[config.mk]
export PLATFORM = ihp-sg13g2
export DESIGN_NAME = clk_divider_prog
export DESIGN_NICKNAME = d
export VERILOG_FILES = /design/src/rtl/clk_divider_prog.sv
export SDC_FILE = /design/constraint.sdc
export NUM_CORES = 1
export LEC_CHECK = 0
export ABC_AREA = 1
export BUFFER_PORTS_ARGS = -buffer_cell sg13g2_buf_2
export CORE_MARGIN = 20
export CORE_UTILIZATION = 45
export CTS_CLUSTER_SIZE = 5
export DETAILED_ROUTE_END_ITERATION = 10
export GPL_ROUTABILITY_DRIVEN = 0
export PLACE_DENSITY_LB_ADDON = 0.2
export SETUP_SLACK_MARGIN = 0.1
export SYNTH_ARGS = -nofsm -noshare
export SYNTH_HDL_FRONTEND = slang
export SYNTH_SLANG_ARGS = --single-unit
[constraint.sdc]
create_clock -name clk -period 2 [get_ports clk]
set_clock_uncertainty 0.15 [all_clocks]
set_input_delay 0.5 -clock clk [delete_from_list [all_inputs] [get_ports clk]]
set_output_delay 0.5 -clock clk [all_outputs]
set_load 0.005 [all_outputs]
[src/rtl/clk_divider_prog.sv]
// clk_divider_prog: runtime-programmable integer clock divider.
// Ratio changes land only on a period boundary (or while frozen), so clk_out never glitches.
module clk_divider_prog #(
    parameter int CNT_W     = 8,
    parameter int RESET_DIV = 4
) (
    input  logic             clk,
    input  logic             rst,
    input  logic             en,
    input  logic [CNT_W-1:0] div_in,
    input  logic             div_load,
    output logic             div_ack,
    output logic             div_err,
    output logic [CNT_W-1:0] div_active,
    output logic             clk_out,
    output logic             tick,
    output logic [CNT_W-1:0] count
);
    localparam logic [CNT_W-1:0] ONE = CNT_W'(1);
    localparam logic [CNT_W-1:0] TWO = CNT_W'(2);
    logic [CNT_W-1:0] pend_div;
    logic             pend_vld;
    logic             wrap;
    logic             apply;
    logic             load_ok;
    logic [CNT_W-1:0] count_nxt;
    logic [CNT_W:0]   half;
    assign wrap      = count == div_active - ONE;
    assign apply     = pend_vld && (!en || wrap);
    assign load_ok   = div_load && div_in >= TWO;
    assign count_nxt = wrap ? '0 : count + ONE;
    // one bit wider so ceil(N/2) cannot overflow at N = 2^CNT_W-1
    assign half      = ({1'b0, div_active} + 1'b1) >> 1;
    always_ff @(posedge clk or posedge rst) begin
        if (rst) begin
            count      <= '0;
            clk_out    <= 1'b0;
            tick       <= 1'b0;
            div_ack    <= 1'b0;
            div_err    <= 1'b0;
            div_active <= CNT_W'(RESET_DIV);
            pend_div   <= '0;
            pend_vld   <= 1'b0;
        end else begin
            div_ack <= apply;
            div_err <= div_load && !load_ok;
            if (load_ok) begin
                pend_vld <= 1'b1;
                pend_div <= div_in;
            end else if (apply) begin
                pend_vld <= 1'b0;
            end
            if (apply)
                div_active <= pend_div;
            // with en=1 an apply coincides with the wrap, so count_nxt is already 0
            if (en) begin
                count   <= count_nxt;
                clk_out <= {1'b0, count_nxt} < half;
                tick    <= count_nxt == '0;
            end else begin
                tick <= 1'b0;
                if (apply)
                    count <= '0;
            end
        end
    end
endmodule
[ihp-sg13g2_excerpts/config.mk]
# Excerpt of ihp-sg13g2/config.mk
# A value set with ?= is a default, which the design's own settings replace.
export DONT_USE_CELLS += \
sg13g2_lgcp_1 \
sg13g2_sighold \
sg13g2_slgcp_1 \
sg13g2_dfrbp_2
export MIN_ROUTING_LAYER    ?= Metal2
export MAX_ROUTING_LAYER    ?= Metal5
[ihp-sg13g2_excerpts/tech.lef]
# Excerpt of ihp-sg13g2/lef/sg13g2_tech.lef
LAYER Metal2
  TYPE ROUTING ;
  DIRECTION VERTICAL ;
  PITCH 0.48 ;
  WIDTH 0.20 ;
END Metal2
LAYER Metal3
  TYPE ROUTING ;
  DIRECTION HORIZONTAL ;
  PITCH 0.42 ;
  WIDTH 0.20 ;
END Metal3
LAYER Metal4
  TYPE ROUTING ;
  DIRECTION VERTICAL ;
  PITCH 0.48 ;
  WIDTH 0.20 ;
END Metal4
LAYER Metal5
  TYPE ROUTING ;
  DIRECTION HORIZONTAL ;
  PITCH 0.42 ;
  WIDTH 0.20 ;
END Metal5
# Excerpt of ihp-sg13g2/lef/sg13g2_stdcell.lef
SITE CoreSite
  CLASS CORE ;
  SIZE 0.48 BY 3.78 ;
END CoreSite
[ihp-sg13g2_excerpts/setRC.tcl]
# Excerpt of ihp-sg13g2/setRC.tcl
# kohm/um and pF/um, for estimates until the routed wires are extracted.
set_layer_rc -layer Metal2 -resistance 2.53519E-03 -capacitance 1.69121E-04
set_layer_rc -layer Metal3 -resistance 1.54329E-03 -capacitance 1.82832E-04
set_layer_rc -layer Metal4 -resistance 6.31424E-04 -capacitance 1.66454E-04
set_layer_rc -layer Metal5 -resistance 6.84051E-04 -capacitance 8.57431E-05
set_wire_rc -signal -resistance 2.07259E-03 -capacitance 1.73072E-04
set_wire_rc -clock -resistance 2.48603E-03 -capacitance 1.44812E-04
[ihp-sg13g2_excerpts/cells.lib]
/* An excerpt, not the whole library; the values are those that the flow read. It holds, for a
   selection of cell families, the type with the most total area after synthesis (run 1). Some cells
   of the worst setup path after layout (run 1) are included. Delay tables are given for some arcs
   of that path. Further tables are examples, with their first few index points only. Other cells,
   attributes and tables are omitted. */
/* ihp-sg13g2/lib/sg13g2_stdcell_typ_1p20V_25C.lib */
library (sg13g2_stdcell_typ_1p20V_25C) {
  delay_model : table_lookup;
  capacitive_load_unit (1,pf);
  leakage_power_unit : "1pW";
  time_unit : "1ns";
  voltage_unit : "1V";
  nom_temperature : 25;
  nom_voltage : 1.2;
  operating_conditions (sg13g2_stdcell_typ_1p20V_25C) {
    process : 1;
    temperature : 25;
    voltage : 1.2;
  }
  lu_table_template (TIMING_DELAY_7x7ds1) {
    variable_1 : input_net_transition;
    variable_2 : total_output_net_capacitance;
  }
  power_lut_template (passive_POWER_7x1ds1) {
    variable_1 : input_transition_time;
  }
  cell (sg13g2_buf_2) {
    area : 9.072;
    pin (X) {
      direction : "output";
      function : "A";
      max_capacitance : 0.6;
      timing () {
        related_pin : "A";
        timing_sense : positive_unate;
        timing_type : combinational;
        cell_fall (TIMING_DELAY_7x7ds1) {
          index_1 ("0.0186, 0.0966, 0.174, 0.3294, 0.6408, 1.263, 2.5074");
          index_2 ("0.001, 0.0468, 0.078, 0.1296, 0.216, 0.36, 0.6");
          values ( \
            "0.0610477, 0.122568, 0.157706, 0.215185, 0.311077, 0.470558, 0.736255", \
            "0.0973287, 0.160149, 0.195372, 0.252816, 0.348678, 0.508213, 0.773823", \
            "0.121182, 0.185907, 0.221283, 0.278717, 0.374545, 0.533945, 0.799671", \
            "0.154834, 0.224317, 0.259635, 0.317004, 0.4127, 0.572011, 0.837483", \
            "0.200369, 0.278554, 0.314848, 0.371552, 0.466412, 0.625818, 0.890958", \
            "0.25536, 0.348347, 0.386094, 0.442896, 0.537948, 0.696205, 0.961124", \
            "0.323575, 0.436744, 0.478766, 0.539276, 0.635419, 0.794093, 1.05872" \
          );
        }
      }
    }
    pin (A) {
      direction : "input";
      capacitance : 0.00261926;
      rise_capacitance : 0.002663;
      fall_capacitance : 0.00257552;
    }
  }
  cell (sg13g2_dfrbpq_1) {
    area : 48.9888;
    cell_leakage_power : 510.516;
    pin (Q) {
      direction : "output";
      function : "IQ";
      max_capacitance : 0.3;
    }
    pin (CLK) {
      direction : "input";
      capacitance : 0.00276968;
      rise_capacitance : 0.00296935;
      fall_capacitance : 0.00253673;
      internal_power () {
        rise_power (passive_POWER_7x1ds1) {
          index_1 ("0.0186, 0.0966");
          values ( \
            "0.0110468, 0.0106605" \
          );
        }
      }
    }
    pin (D) {
      direction : "input";
      capacitance : 0.00141962;
      rise_capacitance : 0.00140953;
      fall_capacitance : 0.00142972;
    }
    pin (RESET_B) {
      direction : "input";
      capacitance : 0.00508666;
      rise_capacitance : 0.00509659;
      fall_capacitance : 0.00507838;
    }
    ff (IQ,IQN) {
      clear : "RESET_B'";
      clocked_on : "CLK";
      next_state : "D";
    }
  }
  cell (sg13g2_inv_1) {
    area : 5.4432;
    cell_leakage_power : 63.0032;
    pin (Y) {
      direction : "output";
      function : "!(A)";
      max_capacitance : 0.3;
    }
    pin (A) {
      direction : "input";
      capacitance : 0.00286745;
      rise_capacitance : 0.0029192;
      fall_capacitance : 0.00281571;
    }
  }
  cell (sg13g2_nand2_1) {
    area : 7.2576;
    cell_leakage_power : 81.2456;
    pin (Y) {
      direction : "output";
      function : "!(A*B)";
      max_capacitance : 0.3;
    }
    pin (A) {
      direction : "input";
      capacitance : 0.00288593;
      rise_capacitance : 0.00292764;
      fall_capacitance : 0.00284422;
    }
    pin (B) {
      direction : "input";
      capacitance : 0.00297812;
      rise_capacitance : 0.00309603;
      fall_capacitance : 0.0028602;
    }
  }
  cell (sg13g2_nand2_2) {
    area : 10.8864;
    pin (Y) {
      direction : "output";
      function : "!(A*B)";
      max_capacitance : 0.6;
      timing () {
        related_pin : "B";
        timing_sense : negative_unate;
        timing_type : combinational;
        cell_fall (TIMING_DELAY_7x7ds1) {
          index_1 ("0.0186, 0.0966, 0.174, 0.3294, 0.6408, 1.263, 2.5074");
          index_2 ("0.001, 0.0468, 0.078, 0.1296, 0.216, 0.36, 0.6");
          values ( \
            "0.0335398, 0.133185, 0.199677, 0.309473, 0.493418, 0.799786, 1.31017", \
            "0.0573555, 0.170153, 0.237361, 0.347459, 0.53152, 0.838136, 1.34871", \
            "0.0707263, 0.201703, 0.271956, 0.383336, 0.567648, 0.874229, 1.38559", \
            "0.0874377, 0.253501, 0.332187, 0.450887, 0.638709, 0.946017, 1.45676", \
            "0.109149, 0.33448, 0.431088, 0.567201, 0.771483, 1.08904, 1.60204", \
            "0.141235, 0.454795, 0.580609, 0.752435, 0.993675, 1.34648, 1.8855", \
            "0.190172, 0.620193, 0.797667, 1.02807, 1.33693, 1.76615, 2.37824" \
          );
        }
      }
    }
    pin (A) {
      direction : "input";
      capacitance : 0.00559162;
      rise_capacitance : 0.00568422;
      fall_capacitance : 0.00549903;
    }
    pin (B) {
      direction : "input";
      capacitance : 0.00571313;
      rise_capacitance : 0.00595231;
      fall_capacitance : 0.00547395;
    }
  }
  cell (sg13g2_nor2_1) {
    area : 7.2576;
    cell_leakage_power : 82.9235;
    pin (Y) {
      direction : "output";
      function : "!(A+B)";
      max_capacitance : 0.3;
    }
    pin (A) {
      direction : "input";
      capacitance : 0.00304068;
      rise_capacitance : 0.00301218;
      fall_capacitance : 0.00306918;
    }
    pin (B) {
      direction : "input";
      capacitance : 0.00291906;
      rise_capacitance : 0.00299277;
      fall_capacitance : 0.00284534;
    }
  }
  cell (sg13g2_nor2b_2) {
    area : 12.7008;
    pin (Y) {
      direction : "output";
      function : "!(A+!B_N)";
      max_capacitance : 0.6;
      timing () {
        related_pin : "B_N";
        timing_sense : positive_unate;
        timing_type : combinational;
        cell_rise (TIMING_DELAY_7x7ds1) {
          index_1 ("0.0186, 0.0966, 0.174, 0.3294, 0.6408, 1.263, 2.5074");
          index_2 ("0.001, 0.0468, 0.078, 0.1296, 0.216, 0.36, 0.6");
          values ( \
            "0.0785573, 0.213982, 0.30378, 0.452294, 0.700361, 1.11411, 1.80351", \
            "0.116584, 0.252127, 0.34221, 0.490906, 0.739416, 1.15316, 1.84362", \
            "0.14183, 0.278166, 0.368214, 0.51686, 0.765546, 1.17908, 1.86885", \
            "0.178896, 0.316831, 0.406917, 0.555457, 0.803968, 1.21797, 1.90772", \
            "0.230183, 0.372619, 0.462722, 0.611102, 0.859727, 1.27363, 1.96328", \
            "0.299348, 0.451771, 0.541562, 0.690273, 0.938432, 1.35275, 2.04218", \
            "0.39223, 0.563752, 0.653312, 0.801278, 1.05065, 1.46385, 2.15312" \
          );
        }
      }
    }
    pin (A) {
      direction : "input";
      capacitance : 0.00567165;
      rise_capacitance : 0.00582798;
      fall_capacitance : 0.00551533;
    }
    pin (B_N) {
      direction : "input";
      capacitance : 0.00268047;
      rise_capacitance : 0.00272502;
      fall_capacitance : 0.00263592;
    }
  }
}
=== Word-level counts from Yosys, hierarchy flattened ===
Cells that the tools add are included.

* Add/subtract/negate cells: 3
* Multiply operators: 0
* Divide/modulo/power cells: 0
* Order comparisons: 2
* Eq/ne operators: 1
* Shift operators: 0
* Mux-type cells: 6
* Bitwise gates (word level): 0
* Reductions and logical operators: 9

{| class="wikitable"
|+ Operators with widths
! kind !! count
|-
| 8-bit two-way mux || 3
|-
| 8-bit by 1-bit adder with 9-bit output (second input constant) || 1
|-
| 8-bit by 1-bit adder with 8-bit output (second input constant) || 1
|-
| 8-bit equality test || 1
|-
| 8-bit by 2-bit greater-or-equal comparator with 1-bit output (second input constant) || 1
|-
| 8-bit logical NOT || 1
|-
| 8-bit < comparator || 1
|-
| 8-bit by 1-bit subtractor with 8-bit output (second input constant) || 1
|-
| 2-bit nonzero test || 2
|-
| 1-bit logical AND || 3
|-
| 1-bit two-way mux || 3
|-
| 1-bit logical NOT || 2
|-
| 1-bit logical OR || 1
|}

* Register bits after elaboration: 29
* Latch bits: 0
* Bits in writable memories: 0
* ROM bits: 0
* Bits of input ports: 12
* Output and inout bits: 20
* Word-level logic and storage cells: 29
* Memories: 0

=== Depth between registers and ports, before layout ===
Gate-level depths: netlist (run 1).

* Depth in word-level cells: 6
* Mapped depth: 22
* Depth with buffers taken out: 21

=== Worst setup path after synthesis (run 1) ===
Ideal clock, no wire load.

* Kind: register to register
* From: reg div_active[0]
* To: reg clk_out
* Library setup time: 0.120 ns
* Arrival: 1.421 ns
* Data required time: 1.730 ns
* Path slack: 0.308 ns
* Cell stages (with the launch flop): 19
* Path buffers: 1
* Cells stage by stage: dfrbpq_1 > nor2_2 > nand4_1 > xnor2_1 > xnor2_1 > nor2_2 > nand2_2 > buf_8 > a21oi_2 > nand2_1 > nand2_1 > nand2_1 > nand2_1 > nand2_2 > nand2_2 > nand2_2 > nand2_2 > nand2_2 > a21oi_2

* Cells in the longest elaborated chain, start to end: 4

{| class="wikitable"
|+ Ends and longest elaborated chain
! element !! RTL line !! text
|-
| start, declared || 14 || <nowiki>output logic [CNT_W-1:0] div_active,</nowiki>
|-
| start signal, assigned || 41 || <nowiki>div_active <= CNT_W'(RESET_DIV);</nowiki>
|-
| start signal, assigned || 54 || <nowiki>div_active <= pend_div;</nowiki>
|-
| 8-bit by 1-bit subtractor with 8-bit output || 28 || <nowiki>assign wrap = count == div_active - ONE;</nowiki>
|-
| 8-bit equality test || 28 ||
|-
| 8-bit two-way mux || 31 || <nowiki>assign count_nxt = wrap ? '0 : count + ONE;</nowiki>
|-
| 8-bit < comparator * || 58 || <nowiki>clk_out <= {1'b0, count_nxt} < half;</nowiki>
|-
| end signal, assigned || 58 ||
|-
| end, declared || 15 || <nowiki>output logic clk_out,</nowiki>
|}

Mark *: on every way between the ends. The rest lies on a longest branch, timed or not.
A chain may end at the register's enable or synchronous reset.

=== Worst setup path in the final report (run 1) ===
* From: reg div_active[1]
* To: reg clk_out

The elaborated chain is that of the path after synthesis.

=== The excerpt's cells in the synthesized netlist (run 1) ===
{| class="wikitable"
|+ Instances and area
! cell type !! count !! area (um^2)
|-
| dfrbpq_1 || 29 || 1420.7
|-
| nand2_1 || 50 || 362.9
|-
| nor2_1 || 23 || 166.9
|-
| inv_1 || 27 || 147.0
|-
| nand2_2 || 7 || 76.2
|-
| nor2b_2 || 1 || 12.7
|-
| buf_2 || 1 || 9.1
|-
| types not in the excerpt (21) || 79 || 860.0
|-
| all cells || 217 || 3055.4
|}

=== Cell delays on the worst setup path of the routed design (run 1) ===
With extracted wires. A load is pins plus wire; the timer also models wire resistance, so a delay can differ from the table's value at that load.

* Kind: register to register
* Launch clock arrival: 0.2163 ns

{| class="wikitable"
|+ Arc by arc
! cell type !! pins !! edge in and out !! wire delay to the input (ns) !! input slew (ns) !! output load (pF) !! cell delay (ns)
|-
| dfrbpq_2 || CLK->Q || rise->fall || 0.0000 || 0.0362 || 0.0198 || 0.2008
|-
| nor2_2 || A->Y || fall->rise || 0.0001 || 0.0429 || 0.0215 || 0.1098
|-
| nand4_1 || A->Y || rise->fall || 0.0003 || 0.1063 || 0.0031 || 0.1035
|-
| buf_2 || A->X || fall->fall || 0.0000 || 0.0855 || 0.0190 || 0.1168
|-
| nor2_2 || B->Y || fall->rise || 0.0002 || 0.0424 || 0.0072 || 0.0572
|-
| nand2b_2 || B->Y || rise->fall || 0.0001 || 0.0533 || 0.0109 || 0.0608
|-
| nand3_1 || A->Y || fall->rise || 0.0001 || 0.0490 || 0.0053 || 0.0486
|-
| nor2b_2 || B_N->Y || rise->rise || 0.0000 || 0.0533 || 0.0102 || 0.1227
|-
| nand2_2 || A->Y || rise->fall || 0.0001 || 0.0626 || 0.0368 || 0.1266
|-
| buf_1 || A->X || fall->fall || 0.0006 || 0.1234 || 0.0046 || 0.1015
|-
| nand3_1 || A->Y || fall->rise || 0.0000 || 0.0275 || 0.0166 || 0.0743
|-
| nor2_1 || B->Y || rise->fall || 0.0001 || 0.0895 || 0.0057 || 0.0567
|-
| nor2_1 || A->Y || fall->rise || 0.0000 || 0.0482 || 0.0071 || 0.0874
|-
| nand2_2 || B->Y || rise->fall || 0.0000 || 0.0775 || 0.0082 || 0.0688
|-
| nand2_2 || A->Y || fall->rise || 0.0001 || 0.0410 || 0.0074 || 0.0359
|-
| nand2_2 || A->Y || rise->fall || 0.0000 || 0.0406 || 0.0067 || 0.0469
|-
| nand2_2 || A->Y || fall->rise || 0.0001 || 0.0353 || 0.0068 || 0.0334
|-
| nand2_2 || A->Y || rise->fall || 0.0001 || 0.0348 || 0.0064 || 0.0446
|-
| a21oi_2 || A1->Y || fall->rise || 0.0001 || 0.0372 || 0.0022 || 0.0521
|}

* Arrival: 1.7667 ns
* Data required time: 1.9509 ns
* Path slack: 0.1842 ns

==> flow_metrics.env, run 1 <==
export IMPL_numCtsBuffers=9
export IMPL_cpMostUsedCell="nand2_2"
export IMPL_hpwl_um=4257
export IMPL_clkLatencyLatePin_ns=0.22
export IMPL_area_delta_synth_final_pct=18.41
export IMPL_slowest_stage="dfrbpq_2"
export IMPL_wl_per_cell_um=19.19
export IMPL_cts_htree_levels=3
export IMPL_r2r_cells=18
export IMPL_clk_pin_slew_worst_paths_ns=0.04
export IMPL_synth_simple_area_share_pct=28.62
export IMPL_drive_above_1_share_pct=24.91
export IMPL_nets=284
export IMPL_core_region_area_mm2=0.006516
export IMPL_drtIter0Drc=61
export IMPL_reg2reg_from="div_active[1]"
export IMPL_antenna_cells=0
export IMPL_synth_xor_area_share_pct=6.176
export IMPL_initial_core_util_pct=46.90
export IMPL_first_pass_iters=4
export IMPL_synth_area_mm2=0.003055
export IMPL_synth_cell_types=28
export IMPL_cts_buffer_depth=2
export IMPL_cp_start_kind="flip-flop"
export IMPL_ys_ff_latch=29
export IMPL_fillers=392
export IMPL_worstPathCellList="nor2_2 > nand4_1 > buf_2 > nor2_2 > nand2b_2 > nand3_1 > nor2b_2 > nand2_2 > buf_1 > nand3_1 > nor2_1 > nor2_1 > nand2_2 > nand2_2 > nand2_2 > nand2_2 > nand2_2 > a21oi_2"
export IMPL_n_tap_cell=0
export IMPL_dieArea_mm2=0.01498
export IMPL_die_h_um=122.4
export IMPL_final_common_cell="nand2_1"
export IMPL_antenna_found_initial=0
export IMPL_rsz0062_at_grt="true"
export IMPL_tightest_slew_ns=0.3496
export IMPL_ios=32
export IMPL_dieWidth_um=122.4
export IMPL_slew_viol_final=0
export IMPL_cp_endpoint="clk_out"
export IMPL_powerDensity_mw_per_mm2=393.2
export IMPL_vias=1458
export IMPL_synth_mux_area_share_pct=1.188
export IMPL_status="finished, final reports clean"
export IMPL_end_kind="flip-flop"
export IMPL_fin_crit_sh_pct=90.79
export IMPL_layout_common_cells="nand2_1 (46), buf_2 (33), inv_1 (29)"
export IMPL_grt_overflow=0
export IMPL_rr_endpoint="clk_out"
export IMPL_multi_input_area_mm2=0.001457
export IMPL_max_cap_violations=0
export IMPL_clock_sinks=29
export IMPL_via_per_inst=5.341
export IMPL_cp_required_ns=1.95
export IMPL_finalHoldViolations=0
export IMPL_syn_inst=217
export IMPL_startpoint="div_active[1]"
export IMPL_port_buffer_count=31
export IMPL_crit_fanout=7
export IMPL_cts_hold_buffers=0
export IMPL_fin_crit_ns=1.816
export IMPL_max_slew_margin_pct=86.06
export IMPL_worstPathArrival_ns=1.77
export IMPL_grt_max_degree=9
export IMPL_grt_util_all_layers_pct=5.144
export IMPL_synth_seq_area_share_pct=46.50
export IMPL_p_leak_nw=194.3
export IMPL_register_area_mm2=0.001426
export IMPL_min_delay_path_class="flip-flop to flip-flop"
export IMPL_cts_root_buffer_cell="buf_4"
export IMPL_grt_pass1_vias=1435
export IMPL_rrSetupSlack_ns=0.18
export IMPL_synth_compound_area_share_pct=10.93
export IMPL_power_mw=1.423
export IMPL_avgSynthCellArea_um2=14.08
export IMPL_grt_pass1_wl_um=8481
export IMPL_synth_comb_area_leader="simple AND/OR/NAND/NOR gates"
export IMPL_num_rows=21
export IMPL_yosys_warnings=1
export IMPL_syn_num_nets=229
export IMPL_cp_slowest_stage_delay_ns=0.20
export IMPL_setup_violations_final=0
export IMPL_post_route_drc_count=0
export IMPL_hp_start="pend_div[2]"
export IMPL_wirelength_um=5239
export IMPL_fin_setup_tns_ns=0
export IMPL_drtAntennaViolNets=0
export IMPL_fmax_mhz=550.7
export IMPL_critical_path_class="flip-flop to flip-flop"
export IMPL_vdd_drop_max_mv=4.200
export IMPL_cts_tree="done"
export IMPL_drv_fanout=0
==> through the flow <==
step	area, um2	worst slack (ns)	cells	util, %	hold WS [ns]
2_1_floorplan	3055	0.3084	217	-	0.1081
3_3_place_gp	3378	0.1164	255	51.85	0.1178
3_5_place_dp	3378	0.08735	255	51.85	0.1192
4_1_cts	3534	0.1224	268	54.25	0.1302
5_1_grt	3618	0.05918	273	55.53	0.1536
6_report	3618	0.1842	273	55.53	0.1256
==> worst max-delay path, delay by kind of cell, from the launching register on <==
kind | cells | cell delay, ns
compound gates | 1 | 0.05
simple gates | 15 | 1.08
buf+inv | 2 | 0.22
flops | 1 | 0.20
==> synth_stat cells <==
master    instances  area (um2)
and2_1            1       9.072
nor2_2            2       21.77
dfrbpq_1         29        1421
nor2b_1           1       9.072
xnor2_1          10       145.2
o21ai_1          15       136.1
buf_1             1       7.258
nor3_1            3       27.22
buf_8             1       23.59
nand2_2           7       76.20
inv_1            27       147.0
a21o_1            1       12.70
nor2_1           23       166.9
mux2_1            2       36.29
a22oi_1           1       10.85
a21oi_2           2       29.03
buf_2             1       9.072
nor4_1            2       21.77
or2_1             1       9.072
nand3_1          10       90.72
nand2b_1          1       9.072
buf_4             1       14.52
nor2b_2           1       12.70
nand4_1           4       43.55
nand2_1          50       362.9
xor2_1            3       43.55
nand2b_2          1       14.52
a21oi_1          16       145.2
==> logic make-up (layout without fill, tap and decap cells) <==
family,count (synthesis),after routing
xor+xnor,13,13
buf+inv,31,87
compound gates,35,35
flops,29,29
simple gates,107,107
mux,2,2
==> sequential cells by signal (all words and copies together), names as in the netlist <==
| name | cells |
|---|---|
| pend_vld | 1 |
| div_active | 8 |
| pend_div | 8 |
| div_err | 1 |
| tick | 1 |
| count | 8 |
| div_ack | 1 |
| clk_out | 1 |
==> area by class of cell <==
class | count | share of cell area (%)
Clock buffer | 9 | 3.611
Multi-Input combinational cell | 157 | 40.27
Timing Repair Buffer | 48 | 12.14
Clock inverter | 3 | 0.4514
Sequential cell | 29 | 39.42
Inverter | 27 | 4.112
==> how the worst min path moves through the flow <==
| stage | end | slack, ns | cells after the start |
|---|---|---|---|
| 2_1_floorplan | div_active[2] | 0.11 | 1 |
| 6_report | div_active[2] | 0.13 | 1 |
| 3_3_place_gp | div_active[2] | 0.12 | 1 |
| 5_1_grt | div_active[2] | 0.15 | 1 |
| 3_5_place_dp | div_active[2] | 0.12 | 1 |
| 4_1_cts | div_active[2] | 0.13 | 1 |
==> metal layers <==
metal | up-vias | global-route usage, % | wire length (um)
Metal5 | - | 0 | 0
Metal4 | 0 | 0 | 72
Metal3 | 17 | 8.152 | 2271
Metal2 | 609 | 13.04 | 2895
Metal1 | 832 | - | -
==> power by group <==
| part | internal, mW | total, mW | switching (mW) |
|---|---|---|---|
| clock network | 0.168 | 0.304 | 0.135 |
| registers | 0.841 | 0.876 | 0.0350 |
| logic | 0.109 | 0.243 | 0.134 |
==> what timing repair did <==
action | 4_1_cts | 5_1_grt
endpoints found under the setup margin | 1 | 9
resized for setup | 0 | 12
pin swaps | 0 | 5
gates cloned | 0 | 0
setup buffers | 1 | 5
Note: power is estimated with default switching activity, not from simulation.
==> run 2, diff against run 1 <==
--- a/config.mk
+++ b/config.mk
@@ -7,7 +7,7 @@
 export LEC_CHECK = 0
 export ABC_AREA = 1
 export BUFFER_PORTS_ARGS = -buffer_cell sg13g2_buf_2
-export CORE_MARGIN = 20
+export CORE_MARGIN = 17
 export CORE_UTILIZATION = 45
 export CTS_CLUSTER_SIZE = 5
 export DETAILED_ROUTE_END_ITERATION = 10
==> run 2 against run 1 <==
  * Core utilization rose by 0.31 points
  * Maximum frequency is 0.87% higher
  * Register-to-register slack improved by 0.02 ns
  * Clock-buffer cell count is the same
  * Cell count grew 2.2%
  * Via count increased by 1.9%
  * Critical path type unchanged
  * Critical endpoint unchanged
  * Largest power group unchanged
==> flow_metrics.env, run 2 (synthesis results as in run 1) <==
export IMPL_cts_buffer_depth=2
export IMPL_placed_area_mm2=0.003364
export IMPL_initial_core_util_pct=46.90
export IMPL_fillers=373
export IMPL_grt_max_degree=9
export IMPL_rsz0062_at_grt="true"
export IMPL_powerDensity_mw_per_mm2=395.5
export IMPL_cts_root_buffer_cell="buf_4"
export IMPL_max_cap_violations=0
export IMPL_clk_pin_slew_worst_paths_ns=0.04
export IMPL_num_rows=21
export IMPL_dp_cells=255
export IMPL_min_delay_path_class="flip-flop to flip-flop"
export IMPL_vdd_drop_max_mv=5.605
export IMPL_max_slew_margin_pct=87.92
export IMPL_routed_wl_metal4_um=93
export IMPL_grt_util_all_layers_pct=5.638
export IMPL_grt_pass1_vias=1391
export IMPL_stdcell_count=279
export IMPL_first_pass_iters=4
export IMPL_dieWidth_um=116.4
export IMPL_wl_per_cell_um=19.01
export IMPL_critical_path_class="flip-flop to flip-flop"
export IMPL_vias=1485
export IMPL_drtIter0Drc=64
export IMPL_fin_setup_tns_ns=0
export IMPL_setup_violations_final=0
export IMPL_end_kind="flip-flop"
export IMPL_reg_top3="count x8, div_active x8, pend_div x8"
export IMPL_clkLatencyLatePin_ns=0.22
export IMPL_fin_crit_sh_pct=90.00
export IMPL_slew_viol_final=0
export IMPL_fin_crit_ns=1.800
export IMPL_drive_above_1_share_pct=24.01
export IMPL_antenna_found_initial=0
export IMPL_area_delta_synth_final_pct=19.06
export IMPL_metal2Wirelength_um=3074
export IMPL_tightest_slew_ns=0.3030
export IMPL_fmax_mhz=555.5
export IMPL_wl_metal3_um=2127
export IMPL_worstPathArrival_ns=1.75
export IMPL_finalHoldViolations=0
export IMPL_cts_htree_levels=3
export IMPL_post_route_drc_count=0
export IMPL_p_leak_nw=197.7
export IMPL_drv_fanout=0
export IMPL_core_region_area_mm2=0.006516
export IMPL_antenna_cells=0
export IMPL_status="finished, final reports clean"
export IMPL_via_per_inst=5.323
export IMPL_drtAntennaViolNets=0
export IMPL_cp_required_ns=1.95
export IMPL_numCtsBuffers=9
export IMPL_dieArea_mm2=0.01355
export IMPL_cp_start_kind="flip-flop"
export IMPL_design_area_mm2=0.003638
export IMPL_port_buffer_count=31
export IMPL_cts_tree="done"
export IMPL_power_mw=1.439
export IMPL_n_tap_cell=0
export IMPL_grt_overflow=0
export IMPL_hpwl_um=4138
export IMPL_wirelength_um=5305
export IMPL_final_common_cell="nand2_1"
export IMPL_crit_fanout=7
export IMPL_die_h_um=116.4
export IMPL_clock_sinks=29
export IMPL_nets=290
export IMPL_grt_pass1_wl_um=8280
export IMPL_layout_common_cells="nand2_1 (46), buf_2 (33), inv_1 (29)"
export IMPL_ios=32
## run 2: where the power goes
part	internal, mW	switching, mW
Clock	0.168	0.139
Combinational	0.116	0.140
Sequential	0.841	0.0343
Total	1.13	0.313
## run 2: what timing repair did
| action | CTS | global route |
|---|---|---|
| pin swaps | 0 | 6 |
| setup buffers | 1 | 11 |
| setup endpoints to repair | 1 | 9 |
| hold buffers | 0 | 0 |
| resized for setup | 0 | 12 |
## run 2: path summary, 6_finish.rpt
| path | end | slack (ns) | start | cells past startpoint |
|---|---|---|---|---|
| max | clk_out | 0.20 | div_active[1] | 18 |
| min | div_active[2] | 0.13 | pend_div[2] | 1 |
| max reg2reg | clk_out | 0.20 | div_active[1] | 18 |
| min reg2reg | div_active[2] | 0.13 | pend_div[2] | 1 |
| max in group asynchronous | div_active[1] | 0.93 | rst | 3 |
| min in group asynchronous | count[7] | 0.48 | rst | 2 |
## run 2: critical path, cell delays in order, from the launching register on
cell,delay [ns]
dfrbpq_2,0.20
nor2_2,0.10
nand4_1,0.11
buf_4,0.11
xnor2_1,0.10
xnor2_1,0.12
nor2_2,0.09
nand2_2,0.13
nand3_1,0.09
a21oi_1,0.07
nand2_1,0.06
nand2_2,0.06
nand2_2,0.04
nand2_2,0.05
nand2_2,0.03
nand2_2,0.04
nand2_2,0.03
nand2_2,0.05
a21oi_2,0.05
## run 2: final cells by class
cell class,instances,area (um2),area share [%]
clock buffer,9,130.6,3.591
multi-input combinational,157,1455,40.00
clock inverter,3,16.33,0.4489
timing repair buffer,54,459.0,12.62
inverter,27,148.8,4.090
sequential,29,1428,39.25
## run 2: metrics by stage
step | utilization (%) | hold slack (ns) | worst slack (ns)
2_1_floorplan | - | 0.1081 | 0.3084
3_3_place_gp | 51.63 | 0.1214 | 0.1086
3_5_place_dp | 51.63 | 0.1223 | 0.07150
4_1_cts | 54.11 | 0.1366 | 0.1370
5_1_grt | 55.83 | 0.1475 | 0.07758
6_report | 55.83 | 0.1327 | 0.1999
## run 2: metal layers
metal	up-vias	GRT usage [%]	part of all wire, %
Metal5	-	0	0.17
Metal3	34	8.349	40
Metal1	843	-	-
Metal2	606	15.09	58
Metal4	2	0	1.8
==> run 3, diff against run 2 <==
--- a/config.mk
+++ b/config.mk
@@ -12,7 +12,7 @@
 export CTS_CLUSTER_SIZE = 5
 export DETAILED_ROUTE_END_ITERATION = 10
 export GPL_ROUTABILITY_DRIVEN = 0
-export PLACE_DENSITY_LB_ADDON = 0.2
+export PLACE_DENSITY = 0.67
 export SETUP_SLACK_MARGIN = 0.1
 export SYNTH_ARGS = -nofsm -noshare
 export SYNTH_HDL_FRONTEND = slang
==> run 3 against run 2 <==
  * Sequential share of layout area did not move
  * Critical path type unchanged
  * First-iteration DRC count is 42% higher
  * Flip-flop and latch count stayed put
  * Critical path depth unchanged
  * Largest cell class unchanged
  * Clock power hardly changed
  * Highest routed layer unchanged
==> flow_metrics.env, run 3 (synthesis results as in run 1) <==
export IMPL_wl_per_cell_um=18.79
export IMPL_cts_tree="done"
export IMPL_crit_family="simple AND/OR/NAND/NOR gates"
export IMPL_dieArea_mm2=0.01355
export IMPL_dp_cells=256
export IMPL_clk_pin_slew_worst_paths_ns=0.04
export IMPL_cp_slowest_stage_delay_ns=0.20
export IMPL_fin_crit_sh_pct=91.84
export IMPL_dieWidth_um=116.4
export IMPL_area_delta_synth_final_pct=19.06
export IMPL_grt_max_degree=9
export IMPL_end_kind="flip-flop"
export IMPL_hpwl_um=4129
export IMPL_stdcell_count=277
export IMPL_grt_pass1_wl_um=8431
export IMPL_clock_sinks=29
export IMPL_rrSetupSlack_ns=0.16
export IMPL_max_cap_violations=0
export IMPL_drtAntennaViolNets=0
export IMPL_fmax_mhz=544.4
export IMPL_grt_pass1_vias=1422
export IMPL_final_common_cell="nand2_1"
export IMPL_num_rows=21
export IMPL_powerDensity_mw_per_mm2=392.2
export IMPL_reg_top3="count x8, div_active x8, pend_div x8"
export IMPL_first_pass_iters=4
export IMPL_power_internal_mw=1.121
export IMPL_drv_fanout=0
export IMPL_antenna_found_initial=0
export IMPL_slowest_stage="dfrbpq_2"
export IMPL_vdd_drop_max_mv=4.249
export IMPL_fin_crit_ns=1.837
export IMPL_tightest_slew_ns=0.3348
export IMPL_grt_overflow=0
export IMPL_status="finished, final reports clean"
export IMPL_wirelength_um=5206
export IMPL_crit_fanout=7
export IMPL_layout_common_cells="nand2_1 (47), buf_2 (32), inv_1 (29)"
export IMPL_grt_util_all_layers_pct=5.630
export IMPL_worstPathCellList="nor2_2 > nand4_1 > buf_4 > xnor2_1 > xnor2_1 > nor2_2 > nand2_2 > nand3_1 > a21oi_1 > nand2_1 > nand2_2 > nand2_1 > nand2_2 > nand2_2 > nand2_2 > nand2_2 > nand2_2 > a21oi_2"
export IMPL_cp_buffers_inverters=1
export IMPL_p_clk_share_pct=21.4
export IMPL_cp_start_kind="flip-flop"
export IMPL_numCtsBuffers=9
export IMPL_setup_violations_final=0
export IMPL_whs_ns=0.1291
export IMPL_clkLatencyLatePin_ns=0.22
export IMPL_initial_core_util_pct=46.90
export IMPL_cpMostUsedCell="nand2_2"
export IMPL_combinationalPowerShare_pct=17.2
export IMPL_cts_htree_levels=3
export IMPL_cts_root_buffer_cell="buf_4"
export IMPL_critical_path_class="flip-flop to flip-flop"
export IMPL_finalHoldViolations=0
export IMPL_swShare_pct=21.42
export IMPL_n_tap_cell=0
export IMPL_slew_viol_final=0
export IMPL_antenna_cells=0
export IMPL_via_per_inst=5.314
export IMPL_drtIter0Drc=91
export IMPL_max_slew_margin_pct=86.65
export IMPL_cp_required_ns=1.95
export IMPL_fin_setup_tns_ns=0
export IMPL_finish_utilization_pct=55.83
export IMPL_core_region_area_mm2=0.006516
export IMPL_drive_above_1_share_pct=23.83
export IMPL_power_switching_uw=305.6
export IMPL_worstPathArrival_ns=1.79
export IMPL_post_route_drc_count=0
export IMPL_p_leak_nw=194.1
export IMPL_min_delay_path_class="flip-flop to flip-flop"
export IMPL_cts_buffer_depth=2
export IMPL_nets=288
export IMPL_vias=1472
export IMPL_pwr_share_seq_pct=61.4
export IMPL_port_buffer_count=31
export IMPL_rsz0062_at_grt="true"
export IMPL_ios=32
export IMPL_die_h_um=116.4
-- run 3: changes by cell type in the layout (fill, tap and decap cells not counted) --
cell	before	now
nand2_2	11	10
buf_2	33	32
nor2_2	4	3
buf_8	0	1
nor2_1	21	22
buf_1	20	17
nand2_1	46	47
buf_4	10	11
-- run 3: layout make-up --
type                       count  area (um2)
clock buffer                   9       130.6
sequential                    29        1428
fill                         400        2878
multi-input combinational    157        1448
timing repair buffer          52       466.3
inverter                      27       148.8
clock inverter                 3       16.33
-- run 3: through the flow --
stage	total power [mW]	cell area [um2]	setup WS, ns
2_1_floorplan	1.036	3055	0.3084
3_3_place_gp	1.111	3369	0.06018
3_5_place_dp	1.113	3369	0.01429
4_1_cts	1.421	3538	0.1010
5_1_grt	1.498	3638	0.02452
6_report	1.427	3638	0.1631
-- run 3: worst paths after layout --
path	from	cells after the start	to
max	div_active[1]	18	clk_out
min in group asynchronous	rst	2	div_err
max in group asynchronous	rst	3	clk_out
max reg2reg	div_active[1]	18	clk_out
min reg2reg	pend_div[2]	1	div_active[2]
min	pend_div[2]	1	div_active[2]
-- run 3: routing by layer --
layer	GRT usage [%]	wire, um	up-vias
Metal1	-	-	847
Metal2	14.78	2926	598
Metal3	8.557	2163	25
Metal4	0	109	2
Metal5	0	6	-
-- run 3: what timing repair did --
action                                 in CTS  in global routing
hold buffers                                0                  0
endpoints found under the hold margin       0                  0
setup endpoints to repair                   5                 11
pin swaps                                   1                  3
setup buffers                               2                  7
resized for setup                           0                 14
-- run 3: power groups by stage --
| stage | sequential (mW) | combinational (mW) | clock (mW) |
|---|---|---|---|
| CTS | 0.872 | 0.236 | 0.314 |
| finish | 0.876 | 0.246 | 0.305 |
| global route | 0.882 | 0.281 | 0.335 |
| detailed placement | 0.880 | 0.233 | 0 |
| floorplan | 0.871 | 0.165 | 0 |
| global placement | 0.879 | 0.231 | 0 |
